## config.mk

```make
export PLATFORM = asap7
export DESIGN_NAME = alu_share_ctrl
export DESIGN_NICKNAME = d
export VERILOG_FILES = /design/src/rtl/alu_share_ctrl.sv
export SDC_FILE = /design/constraint.sdc
export NUM_CORES = 1
export LEC_CHECK = 0
export BUFFER_PORTS_ARGS = -buffer_cell BUFx3_ASAP7_75t_R
export CORE_MARGIN = 1.2
export CORE_UTILIZATION = 40
export CORNER = BC
export CTS_CLUSTER_SIZE = 20
export DETAILED_ROUTE_END_ITERATION = 7
export PLACE_DENSITY_LB_ADDON = 0.08
export REMOVE_ABC_BUFFERS = 1
export SETUP_SLACK_MARGIN = 30.0
export SLEW_MARGIN = 10
export SYNTH_ARGS = -nofsm -noshare
export SYNTH_HDL_FRONTEND = slang
export SYNTH_SLANG_ARGS = --single-unit
```

## constraint.sdc

```tcl
# times in ps, capacitances in fF
create_clock -name clk -period 536 [get_ports clk]
set_input_delay 26.8 -clock clk [delete_from_list [all_inputs] [get_ports clk]]
set_output_delay 26.8 -clock clk [all_outputs]
set_load 2 [all_outputs]
```

## src/rtl/alu_share_ctrl.sv

```systemverilog
// alu_share_ctrl: round-robin sharing of one ALU between two valid/ready
// requesters, with registered operands, registered result and a debug
// completion counter.

// Combinational N-bit ALU: add / or / sub / xor, carry and borrow dropped.
module alu #(
   parameter int unsigned N = 4
) (
   input  logic [1:0]   op,
   input  logic [N-1:0] a,
   input  logic [N-1:0] b,
   output logic [N-1:0] y
);

   // Opcode decode; results wrap modulo 2^N.
   always_comb begin
      y = '0;
      unique case (op)
         2'b00: y = a + b;
         2'b01: y = a | b;
         2'b10: y = a - b;
         2'b11: y = a ^ b;
         default: y = '0;
      endcase
   end

endmodule

module alu_share_ctrl #(
   parameter int unsigned N = 4
) (
   input  logic         clk,
   input  logic         rst,
   input  logic         req0_valid,
   input  logic [N-1:0] req0_a,
   input  logic [N-1:0] req0_b,
   input  logic [1:0]   req0_op,
   output logic         req0_ready,
   input  logic         req1_valid,
   input  logic [N-1:0] req1_a,
   input  logic [N-1:0] req1_b,
   input  logic [1:0]   req1_op,
   output logic         req1_ready,
   output logic         rsp_valid,
   output logic         rsp_id,
   output logic [N-1:0] rsp_result,
   input  logic         rsp_ready,
   output logic [7:0]   op_count
);

   localparam int unsigned CNT_W = 8;

   typedef enum logic [1:0] {
      IDLE = 2'd0,
      EXEC = 2'd1,
      RESP = 2'd2
   } state_t;

   state_t         state;
   state_t         next_state;
   logic           prio;
   logic           grant0;
   logic           grant1;
   logic           accept;
   logic           capture;
   logic           retire;
   logic [N-1:0]   lat_a;
   logic [N-1:0]   lat_b;
   logic [1:0]     lat_op;
   logic           lat_id;
   logic [N-1:0]   alu_y;
   logic [CNT_W-1:0] cnt;

   assign op_count = cnt;

   // Single shared ALU, always fed from the latched operands.
   alu #(.N(N)) u_alu (
      .op (lat_op),
      .a  (lat_a),
      .b  (lat_b),
      .y  (alu_y)
   );

   // State register.
   always_ff @(posedge clk or posedge rst) begin
      if (rst) state <= IDLE;
      else     state <= next_state;
   end

   // Arbitration, next state and combinational readys; prio only breaks ties.
   always_comb begin
      next_state = state;
      req0_ready = 1'b0;
      req1_ready = 1'b0;
      accept     = 1'b0;
      capture    = 1'b0;
      retire     = 1'b0;
      grant1     = req1_valid && (!req0_valid || prio);
      grant0     = req0_valid && !grant1;
      unique case (state)
         IDLE: begin
            req0_ready = grant0;
            req1_ready = grant1;
            if (grant0 || grant1) begin
               accept     = 1'b1;
               next_state = EXEC;
            end
         end
         EXEC: begin
            capture    = 1'b1;
            next_state = RESP;
         end
         RESP: begin
            if (rsp_valid && rsp_ready) begin
               retire     = 1'b1;
               next_state = IDLE;
            end
         end
         default: next_state = IDLE;
      endcase
   end

   // Operand latch, result capture, response retire and completion count.
   always_ff @(posedge clk or posedge rst) begin
      if (rst) begin
         prio       <= 1'b0;
         lat_a      <= '0;
         lat_b      <= '0;
         lat_op     <= '0;
         lat_id     <= 1'b0;
         rsp_valid  <= 1'b0;
         rsp_id     <= 1'b0;
         rsp_result <= '0;
         cnt        <= '0;
      end else begin
         if (accept) begin
            lat_a  <= grant1 ? req1_a  : req0_a;
            lat_b  <= grant1 ? req1_b  : req0_b;
            lat_op <= grant1 ? req1_op : req0_op;
            lat_id <= grant1;
            prio   <= ~grant1;
         end
         if (capture) begin
            rsp_result <= alu_y;
            rsp_id     <= lat_id;
            rsp_valid  <= 1'b1;
         end
         if (retire) begin
            rsp_valid <= 1'b0;
            cnt       <= cnt + CNT_W'(1);
         end
      end
   end

endmodule

```

[Word-level counts from Yosys, hierarchy flattened]
Index checks and enable logic that the tools add are counted.
Storage, ports and cells
  register bits: 28
  input port bits: 25
  output and inout bits: 16
  word-level logic and storage cells: 50
Operators by class
  $add $sub $neg: 3
  eq/ne operators: 7
  muxes and demuxes: 16
  bitwise logic cells: 3
  reductions and logical operators: 11
Operators by type and width (count)
  one-hot mux 4 bit (4 select lines): 1
  two-way mux 1 bit: 9
  adder 8 x 1 -> 8 bit (second input constant): 1
  two-way mux 4 bit: 2
  == test 2 bit (second input constant): 3
  two-way mux 2 bit: 3
  one-hot mux 2 bit (3 select lines): 1
  adder 4 bit: 1
  == test 2 x 1 -> 1 bit (second input constant): 2
  logical NOT 2 bit: 2
  inequality test 2 bit (second input constant): 2
  bitwise OR 4 bit: 1
  subtractor 4 bit: 1
  bitwise XOR 4 bit: 1
  logical AND 1 bit: 3
  logical NOT 1 bit: 2
  logical OR 1 bit: 2
  AND reduction 2 bit: 1
  nonzero test 2 bit: 1
  NOT 1 bit: 1

[Depth between registers and ports, before layout]
Gate-level depths: netlist (run 1).
  word-level depth: 8
  gate-level depth with buffers: 9
  gate-level depth less buffers: 9

[By module]
A second synthesis (run 1) with hierarchy kept.
Unflattened totals
  cells, all modules: 163
  area, all modules: 23.488 um^2
Modules (own cells, without submodules)
  alu_share_ctrl: instances 1, cells an instance 124, area an instance 19.464 um^2, sequential area each 10.614 um^2
  alu: instances 1, cells an instance 39, area an instance 4.024 um^2, sequential area each 0.000 um^2

[Least setup slack after synthesis (run 1)]
Ideal clock, no wire load.
  path type: register -> register
  start: reg lat_op[1]
  end: reg rsp_result[3]
  library setup time: 14.8 ps
  arrival time: 237.8 ps
  required time: 521.2 ps
  setup slack: 283.3 ps
  cell stages (with the launch flop): 10
  buffers on the path: 0
  clock period less this slack: 252.7 ps
  path through: DFFASRHQNx1 -> INVx1 -> AO21x1 -> XNOR2x2 -> FAx1 -> FAx1 -> XNOR2x2 -> XNOR2x2 -> NAND3x1 -> AND3x1
Between the ends
  cells in the longest elaborated chain, start to end: 2
  elaborated cells on any way between the ends: 5
  classes of those cells: eq/ne: 3; mux: 1; reduce/logical: 1
RTL lines
  start: declaration: line 69  | logic [1:0] lat_op;
  start signal: assignment: line 139  | lat_op <= grant1 ? req1_op : req0_op;
  == test 2 bit, or another cell as far along: line 18  | unique case (op)
  one-hot mux 4 bit (4 select lines) *: line 18
  end signal: assignment: line 144  | rsp_result <= alu_y;
  end: declaration: line 46  | output logic [N-1:0] rsp_result,
Mark *: on every way between the ends. The rest lies on a longest branch, timed or not.
A chain may end at the register's enable or synchronous reset.

[Final worst setup path (run 1)]
Ends and elaborated chain as after synthesis.

==> run metrics, run 1 <==
drc violations=0; # setup viols final=0; CP arrival=295 ps; Crit. End Element=flop; RSZ-0062 raised after global routing=no; Power per Cell Area=just over 3000 nW/µm²; startpoint types=flop; WP data required=between 500 and 600 ps; setup TNS=0 ps; crit-path max FO=5; Clock Skews=approximately 4.1 ps; Final period util=roughly half; Die H=~10 µm; Worst-path clk slew=approximately 36 ps; Avg WL per Cell=about 1.6 µm; Core Rows=26; worst IR drop on VDD=963.5 µV; Final ANT Viol Nets=0; CTS Buf Count=3; cells after synthesis=roughly 140; core area=between 50 and 60 µm²; Hold Vio Cnt, Final=0; clock sinks=28; Max stage delay on crit path=around 62 ps; slowest stage cell, crit path=DFFASRHQNx1; pre-CTS setup slack=approximately 270 ps; Crit Path Category=reg -> reg; CTS tree=done; DRT Wirelength=~440 µm; Pre-antenna DRT Iters=4; Mean Syn Cell Area=about 0.16 µm²; share of cells above drive strength 1=44.69%; worst min path class=in -> reg; clock buffer depth=2; HPWL after DPL=337.7 µm; vias in the first global route=~1600; fin. max-slew vios=0; total gr overflow=0; die width=between 9 and 10 µm; count of cell types in the netlist=29; die area=between 90 and 100 µm²; most used cell, CP=XNOR2x2; Boundary Pins=41; Port Buf Inserts=40; Antenna Cells=0; largest net degree at the start of global routing=29; Ys Warns=1; Initial Utilization=42.93%; Vias/cell=approximately 5.8; Clock Tree Root=BUFx2; fillers=283; DRT iter0 DRCs=between 40 and 50; PnR worst setup slack=about 270 ps; synthesized area=roughly 22 µm²; Seq cells post-synth=28; crit path cell chain=INVx1 -> AO21x1 -> XNOR2x2 -> FAx1 -> FAx1 -> XNOR2x2 -> XNOR2x2 -> NAND3x1 -> AND3x1; Post-CTS Resized=0; synthesis-to-layout area growth=33.27%; GR Util All Layers=~5.7%; Seq/Total Area, Yosys=a little under half; CTS H-tree depth=1; first-pass GRT wire length=~740 µm; routed vias=approximately 1600; Clk Latency, worst-skew pair=just under 40 ps; Leak=16.55 nW; WHS=around 11 ps; nets=between 200 and 300; slew margin rel.=45.82%; Worst Tran Pin Value=approximately 170 ps; Final GP Congestion=between 0.5 and 0.6; minimum clock period=between 200 and 300 ps; f_max=approximately 3700 MHz; status=complete, no violations; max cap viols=0
-- registers in the layout, indices dropped and copies added, names as in the netlist --
register	flops
op_count	8
rsp_result	4
lat_op	2
prio	1
rsp_id	1
lat_a	4
lat_b	4
state	2
lat_id	1
rsp_valid	1
-- worst max-delay path, delay by kind of cell, from the launching register on --
| family | cells | cell delay [ps] |
|---|---|---|
| AOI/OAI and AO/OA | 1 | 17 |
| adders and majority gates | 2 | 47 |
| and+or+nand+nor | 2 | 28 |
| buffers and inverters | 1 | 22 |
| DFF | 1 | 62 |
| xor gates and xnor gates | 3 | 79 |
-- kinds of logic (layout without fill, tap and decap cells) --
group                      after synthesis  count (layout)  share of synthesized area, %
AOI/OAI and AO/OA                       33              33                         19.43
xor gates and xnor gates                11              11                         8.103
adders and majority gates                2               2                         1.845
buffers and inverters                   34              91                         7.708
DFF                                     28              28                         47.96
other                                    1              28                        0.1976
and+or+nand+nor                         33              33                         14.76
-- path summary, 6_finish.rpt --
| check | start | end | slack, ps | cells after the start |
|---|---|---|---|---|
| max in group asynchronous | rst | state[1]$_DFFE_PP0P_ | 482 | 2 |
| min in group asynchronous | rst | op_count[7]$_DFFE_PP0P_ | 24 | 2 |
| max reg2reg | lat_op[1]$_DFFE_PP0P_ | rsp_result[3]$_DFFE_PP0P_ | 266 | 9 |
| min | req0_op[1] | lat_op[1]$_DFFE_PP0P_ | 11 | 3 |
| max | lat_op[1]$_DFFE_PP0P_ | rsp_result[3]$_DFFE_PP0P_ | 266 | 9 |
| min reg2reg | rsp_result[2]$_DFFE_PP0P_ | rsp_result[2]$_DFFE_PP0P_ | 41 | 1 |
-- power breakdown --
part	total, W	internal [W]	switching, W	leakage, nW
sequential	0.0000455	0.0000455	0	2.90
combinational	0.0000121	0.00000634	0.00000570	13.5
clock	0.0000337	0.00000890	0.0000248	0.179
-- cells in the mapped netlist --
master	count	area (µm²)
INVx1	29	1.268
DFFASRHQNx1	28	10.61
AO222x2	9	1.575
XNOR2x2	9	1.443
AND2x2	6	0.5249
AND3x1	6	0.5249
AO21x1	6	0.5249
OR3x1	6	0.5249
BUFx2	4	0.2916
NAND2x1	4	0.3499
OA211x2	4	0.4666
OA21x2	4	0.4082
AOI21x1	3	0.3499
OAI21x1	3	0.3499
OR2x2	3	0.2624
AOI211x1	2	0.3499
FAx1	2	0.4082
OR4x1	2	0.2041
XNOR2x1	2	0.3499
AO22x1	1	0.1312
AOI22x1	1	0.1458
BUFx6f	1	0.1458
NAND3x1	1	0.1604
NOR3x1	1	0.1604
OR2x4	1	0.1166
OR2x6	1	0.1750
OR3x4	1	0.1312
OR5x2	1	0.1312
TIEHIx1	1	0.04374
-- layout by cell type, fill, tap and decap left out --
cell type | Yosys | final
AND2x2 | 6 | 6
AND3x1 | 6 | 6
AO21x1 | 6 | 6
AO222x2 | 9 | 9
AO22x1 | 1 | 1
AOI211x1 | 2 | 2
AOI21x1 | 3 | 3
AOI22x1 | 1 | 1
BUFx2 | 4 | 21
BUFx3 | 0 | 40
DFFASRHQNx1 | 28 | 28
FAx1 | 2 | 2
INVx1 | 29 | 29
INVx3 | 0 | 1
NAND2x1 | 4 | 4
NAND3x1 | 1 | 1
NOR3x1 | 1 | 1
OA211x2 | 4 | 4
OA21x2 | 4 | 4
OAI21x1 | 3 | 3
OR2x2 | 3 | 3
OR2x4 | 1 | 1
OR2x6 | 1 | 1
OR3x1 | 6 | 6
OR3x4 | 1 | 1
OR4x1 | 2 | 2
OR5x2 | 1 | 1
TIEHIx1 | 1 | 28
XNOR2x1 | 2 | 2
XNOR2x2 | 9 | 9
-- routing by layer --
metal | routed length (µm) | up-vias | global-route usage (%)
M6 | 0 | 0 | 0
M3 | 215 | 78 | 11.47
M5 | 20 | 0 | 1.973
M2 | 169 | 892 | 12.60
M7 | 0 | - | 0
M4 | 31 | 22 | 1.902
M1 | - | 613 | -
-- through the flow --
step	cell area, µm²	util, %	std cells	total power (W)
2_1_floorplan	22.88	-	164	0.00005085
3_3_place_gp	27.89	54.10	256	0.00005679
3_5_place_dp	27.89	54.10	256	0.00005689
4_1_cts	29.20	56.65	274	0.00009160
5_1_grt	29.50	57.21	278	0.00009490
6_report	29.50	57.21	278	0.00009124
-- cell type report --
type / count / area, µm² / area share [%]
inverter: 29 / 1.268 / 4.301
multi-input combinational: 79 / 9.769 / 33.12
tap: 52 / 1.516 / 5.141
clock inverter: 1 / 0.07290 / 0.2472
timing repair buffer: 58 / 4.811 / 16.31
sequential: 28 / 10.61 / 35.99
clock buffer: 3 / 0.2187 / 0.7415
tie: 28 / 1.225 / 4.152
-- repair_timing --
| item | in CTS | in global routing |
|---|---|---|
| endpoints found under the hold margin | 9 | 4 |
| setup endpoints to repair | 0 | 0 |
| hold buffers | 14 | 4 |
| setup buffers | 0 | 0 |
Power figures use the tool's default switching activity.
==> run 2: changes to the inputs <==
==> constraint.sdc (replaced) <==
# times in ps, capacitances in fF
create_clock -name clk -period 280 [get_ports clk]
set_input_delay 14 -clock clk [delete_from_list [all_inputs] [get_ports clk]]
set_output_delay 14 -clock clk [all_outputs]
set_load 2 [all_outputs]
==> run 2 against run 1 <==
  * Sequential cell count is the same
  * Clock power rose by 94%
  * Routed wire length up 8.2%
  * Sequential share of layout area is 1.8 points lower
  * Utilization increased by 3.0 points
  * Sequential power increased by 91%
  * Worst hold slack got worse by 10 ps
  * Die area stayed put
  * Critical path depth did not move
  * Clock skew shrank 0.49 ps
  * Combinational power grew 130%
  * Critical endpoint unchanged
  * Critical path type unchanged
==> run metrics, run 2 (synthesis gave the netlist of run 1 again) <==
grt M3 use=13.22% (was 11.47%); first-pass GRT wire length=786 µm (was 737 µm); vias in the first global route=1744 (was 1588); GR Layer Usage M2=12.13% (was 12.60%); Hold Vio Cnt, Final=0 (unchanged); Die H=9.838 µm (unchanged); Leak=17.74 nW (was 16.55 nW); Vias/cell=5.809 (was 5.773); CTS tree=done (unchanged); Worst-path clk slew=36 ps (about the same); slew margin rel.=44.44% (was 45.82%); fin util=60.24% (was 57.21%); drc violations=0 (unchanged); startpoint types=flop (unchanged); pre-CTS setup slack=34.48 ps (was 273.5 ps); Port Buf Inserts=40 (unchanged); status=complete, no violations (unchanged); fin. max-slew vios=0 (unchanged); postcts setup bufs=0 (unchanged); multi-input logic area=9.769 µm² (unchanged); setup TNS=0 ps (unchanged); Pre-antenna DRT Iters=4 (unchanged); DRT Wirelength=473 µm (was 437 µm); Top Usage Layer GRT=M3 (was M2); Antenna Cells=0 (unchanged); Clock Tree Root=BUFx2 (unchanged); minimum clock period=240.8 ps (was 270.0 ps); GR Util M4=1.985% (was 1.902%); die width=9.838 µm (unchanged); CTS H-tree depth=1 (unchanged); Clock Skews=3.653 ps (was 4.147 ps); Worst Tran Pin Value=177.8 ps (was 173.4 ps); core area=51.55 µm² (unchanged); Post-CTS Resized=0 (unchanged); Final period util=86.01% (was 50.37%); Finished Layout Cells=299 (was 278); Largest register FFs=8 (unchanged); worst min path class=in -> reg (unchanged); clock buffer depth=2 (unchanged); Crit Path Category=reg -> reg (unchanged); synthesis-to-layout area growth=40.32% (was 33.27%); WP data required=309 ps (was 561 ps); Clk Latency, worst-skew pair=39 ps (about the same); max cap viols=0 (unchanged); nets=275 (was 254); CTS Buf Count=3 (unchanged); Initial Utilization=42.93% (unchanged); PnR worst setup slack=39.17 ps (was 266.0 ps); Core Rows=26 (unchanged); clock sinks=28 (unchanged); fillers=273 (was 283); Power per Cell Area=5807 nW/µm² (was 3093 nW/µm²); GR Util All Layers=6.176% (was 5.745%); largest net degree at the start of global routing=29 (unchanged); total gr overflow=0 (unchanged); Crit. End Element=flop (unchanged); # setup viols final=0 (unchanged); share of cells above drive strength 1=49.39% (was 44.69%); die area=96.79 µm² (unchanged); RSZ-0062 raised after global routing=no (unchanged); crit-path max FO=4 (was 5); most frequent cells in the layout=42 x BUFx3, 40 x BUFx2, 29 x INVx1 (was 40 x BUFx3, 29 x INVx1, 28 x DFFASRHQNx1, 28 x TIEHIx1, 21 x BUFx2); HPWL after DPL=348.5 µm (was 337.7 µm); Final GP Congestion=0.5246 (was 0.5179); f_max=4152 MHz (was 3704 MHz); routed vias=1737 (was 1605); Avg WL per Cell=1.582 µm (was 1.572 µm); commonest non-fill, non-tap cell in the layout=BUFx3 (unchanged); Final ANT Viol Nets=0 (unchanged); placed cells=258 (was 256); WHS=1.106 ps (was 11.06 ps); worst IR drop on VDD=2034 µV (was 963.5 µV); Boundary Pins=41 (unchanged); register area=10.61 µm² (unchanged); DRT iter0 DRCs=44 (was 46); CP arrival=270 ps (was 295 ps)
[run 2: final timing paths]
path | from | to | slack [ps] | depth (start not counted)
min | req0_b[0] | lat_b[0]$_DFFE_PP0P_ | 1 | 3
min in group asynchronous | rst | op_count[7]$_DFFE_PP0P_ | 11 | 2
max | lat_op[1]$_DFFE_PP0P_ | rsp_result[3]$_DFFE_PP0P_ | 39 | 9
min reg2reg | rsp_result[2]$_DFFE_PP0P_ | rsp_result[2]$_DFFE_PP0P_ | 41 | 1
max reg2reg | lat_op[1]$_DFFE_PP0P_ | rsp_result[3]$_DFFE_PP0P_ | 39 | 9
max in group asynchronous | rst | state[1]$_DFFE_PP0P_ | 237 | 2
[run 2: final cells by class]
| type | count | share of cell area, % |
|---|---|---|
| tie | 28 | 3.944 |
| multi-input combinational | 79 | 31.46 |
| clock buffer | 3 | 0.7042 |
| sequential | 28 | 34.18 |
| tap | 52 | 4.883 |
| inverter | 29 | 4.085 |
| timing repair buffer | 79 | 20.52 |
| clock inverter | 1 | 0.2347 |
[run 2: routing by layer]
metal  part of all wire, %  wire length (µm)  vias up
M1                       -                 -      655
M2                      36               169      963
M3                      51               239       94
M4                     8.2                39       25
M5                     5.3                25        0
M6                       0                 0        0
M7                       0                 0        -
[run 2: metrics by stage]
step,cell area (µm²),total power (W)
5_1_grt,31.06,0.0001872
3_3_place_gp,28.07,0.0001087
2_1_floorplan,22.88,0.00009732
3_5_place_dp,28.07,0.0001089
4_1_cts,31.06,0.0001818
6_report,31.06,0.0001804
[run 2: worst max-delay path, cell delays in order, from the launching register on]
cell	delay, ps
DFFASRHQNx1	48
INVx1	17
AO21x1	17
XNOR2x2	27
FAx1	21
FAx1	21
XNOR2x2	25
XNOR2x2	27
NAND3x1	9
AND3x1	19
[run 2: repair_timing]
action	4_1_cts	5_1_grt
hold buffers	37	0
endpoints found under the hold margin	11	0
setup endpoints to repair	0	1
[run 2: where the power goes]
group	switching [W]	total (W)	internal [W]
sequential	0	0.0000871	0.0000871
clock	0.0000483	0.0000654	0.0000170
combinational	0.0000123	0.0000279	0.0000156
==> run 3: changes to the inputs <==
--- a/config.mk
+++ b/config.mk
@@ -6,11 +6,13 @@
 export NUM_CORES = 1
 export LEC_CHECK = 0
 export BUFFER_PORTS_ARGS = -buffer_cell BUFx3_ASAP7_75t_R
+export CORE_ASPECT_RATIO = 1.5
 export CORE_MARGIN = 1.2
 export CORE_UTILIZATION = 40
 export CORNER = BC
 export CTS_CLUSTER_SIZE = 20
 export DETAILED_ROUTE_END_ITERATION = 7
+export GPL_TIMING_DRIVEN = 0
 export PLACE_DENSITY_LB_ADDON = 0.08
 export REMOVE_ABC_BUFFERS = 1
 export SETUP_SLACK_MARGIN = 30.0
==> run 3 against run 2 <==
  * Utilization shrank 2.3 points
  * Non-clock buffer count decreased by 7
  * Final cell count rose by 2.0%
  * Power down 6.1%
  * Clock power decreased by 12%
  * Fmax shrank 1.7%
  * Critical endpoint unchanged
==> run metrics, run 3 (synthesis gave the netlist of run 1 again) <==
largest net degree at the start of global routing=29 (unchanged); Reg2Reg Depth=9 (unchanged); startpoint types=flop (unchanged); Pre-antenna DRT Iters=2 (was 4); Initial Utilization=41.44% (was 42.93%); f_max=4081 MHz (was 4152 MHz); # setup viols final=0 (unchanged); WP data required=307 ps (was 309 ps); Vias/cell=5.357 (was 5.809); synthesis-to-layout area growth=39.73% (was 40.32%); fin. max-slew vios=0 (unchanged); DRT iter0 DRCs=20 (was 44); worst IR drop on VDD=1592 µV (was 2034 µV); Leak=17.60 nW (was 17.74 nW); Crit. End Element=flop (unchanged); Final GP Congestion=0.4914 (was 0.5246); fin util=57.90% (was 60.24%); slew margin rel.=45.66% (was 44.44%); RSZ-0062 raised after global routing=yes (was no); Crit Path Category=reg -> reg (unchanged); Max stage delay on crit path=51 ps (was 48 ps); hold_sp=req0_a[3] (was req0_b[0]); core area=53.41 µm² (was 51.55 µm²); clock sinks=28 (unchanged); Final period util=87.51% (was 86.01%); max cap viols=0 (unchanged); Clk Latency, worst-skew pair=37 ps (was 39 ps); Antenna Cells=0 (unchanged); Area after DPL=28.30 µm² (was 28.07 µm²); clock buffer depth=2 (unchanged); CP arrival=272 ps (was 270 ps); Final ANT Viol Nets=0 (unchanged); most frequent cells in the layout=44 x BUFx3, 31 x BUFx2, 28 x INVx1, 28 x DFFASRHQNx1, 28 x TIEHIx1 (was 42 x BUFx3, 40 x BUFx2, 29 x INVx1); Hold Vio Cnt, Final=0 (unchanged); CTS Buf Count=3 (unchanged); placed cells=270 (was 258); WHS=2.006 ps (was 1.106 ps); routed vias=1634 (was 1737); status=complete, no violations (unchanged); die area=97.52 µm² (was 96.79 µm²); most used cell, CP=XNOR2x2 (unchanged); drc violations=0 (unchanged); setup TNS=0 ps (unchanged); Worst R2R Start=lat_op[1]$_DFFE_PP0P_ (unchanged); Finished Cell Area=30.92 µm² (was 31.06 µm²); GR Util All Layers=5.912% (was 6.176%); nets=268 (was 275); hold endpoint=lat_a[3]$_DFFE_PP0P_ (was lat_b[0]$_DFFE_PP0P_); Port Buf Inserts=40 (unchanged); Finished Layout Cells=305 (was 299); Largest register FFs=8 (unchanged); vias in the first global route=1710 (was 1744); crit-path max FO=4 (unchanged); Avg WL per Cell=1.430 µm (was 1.582 µm); Power per Cell Area=5475 nW/µm² (was 5807 nW/µm²); HPWL after DPL=336.4 µm (was 348.5 µm); DRT Wirelength=436 µm (was 473 µm); worst min path class=in -> reg (unchanged); R2R Setup Slk=35 ps (was 39 ps); first-pass GRT wire length=746 µm (was 786 µm); Clock Skews=3.419 ps (was 3.653 ps); slowest stage cell, crit path=DFFASRHQNx1 (unchanged); Die H=11.51 µm (was 9.838 µm); Hold Crit Depth=3 (unchanged); share of cells above drive strength 1=48.12% (was 49.39%); minimum clock period=245.0 ps (was 240.8 ps); Worst Tran Pin Value=173.9 ps (was 177.8 ps); Clock Tree Root=BUFx2 (unchanged); Core Rows=33 (was 26); Boundary Pins=41 (unchanged); die width=8.473 µm (was 9.838 µm); Reg-to-Reg End=rsp_result[3]$_DFFE_PP0P_ (unchanged); CTS tree=done (unchanged); commonest non-fill, non-tap cell in the layout=BUFx3 (unchanged); Worst-path clk slew=32 ps (was 36 ps); CTS H-tree depth=1 (unchanged); total gr overflow=0 (unchanged); crit path cell chain=INVx2 -> AO21x1 -> XNOR2x2 -> FAx1 -> FAx1 -> XNOR2x2 -> XNOR2x2 -> NAND3x1 -> AND3x1 (was INVx1 -> AO21x1 -> XNOR2x2 -> FAx1 -> FAx1 -> XNOR2x2 -> XNOR2x2 -> NAND3x1 -> AND3x1)
-- run 3: timing repair --
item,CTS,global route
setup buffers,2,2
resized for setup,0,1
setup endpoints to repair,1,1
pin swaps,1,3
hold endpoints to repair,10,1
hold buffers,27,1
-- run 3: critical path: cells and delay by family (launching register included) --
family,cells,cell delay (ps)
xor+xnor,3,78
compound gates,1,15
flops,1,51
buf+inv,1,12
fa+ha+maj,2,50
simple gates,2,28
-- run 3: stage by stage --
stage | setup WS (ps) | total power [W]
floorplan | 27.23 | 0.00009732
global placement | 13.29 | 0.0001085
detailed placement | 11.13 | 0.0001089
CTS | 32.72 | 0.0001699
global route | 28.01 | 0.0001755
finish | 34.98 | 0.0001693
-- run 3: final cells by class --
type / instances / area (µm²)
flip-flops and latches: 28 / 10.61
tie cells: 28 / 1.225
multi-input cells: 79 / 9.769
fillers: 313 / 22.48
well taps: 66 / 1.925
repair buffers: 72 / 5.890
inverters: 29 / 1.283
clock buffers: 3 / 0.2187
-- run 3: routing by layer --
metal	routed length, µm	GRT usage (%)	part of all wire [%]	vias to the layer above
M2	138	10.14	32	907
M1	-	-	-	640
M3	247	14.05	57	69
M5	16	1.946	3.7	0
M7	0	0	0	-
M6	0	0	0	0
M4	33	2.274	7.6	18
-- run 3: how the worst max path moves through the flow --
stage	startpoint	endpoint	slack [ps]	cells past startpoint
finish	lat_op[1]$_DFFE_PP0P_	rsp_result[3]$_DFFE_PP0P_	35	9
global route	lat_op[1]$_DFFE_PP0P_	rsp_result[3]$_DFFE_PP0P_	28	9
CTS	lat_op[1]$_DFFE_PP0P_	rsp_result[3]$_DFFE_PP0P_	33	9
detailed placement	lat_op[1]$_DFFE_PP0P_	rsp_result[3]$_DFFE_PP0P_	11	9
global placement	lat_op[1]$_DFFE_PP0P_	rsp_result[3]$_DFFE_PP0P_	13	9
floorplan	lat_op[1]$_DFFE_PP0P_	rsp_result[3]$_DFFE_PP0P_	27	9
-- run 3: where the power goes --
part           internal [W]  leakage (nW)  switching (W)
registers         0.0000871          2.90              0
clock network     0.0000148         0.130      0.0000425
logic             0.0000135          14.6      0.0000114
total              0.000115          17.6      0.0000539
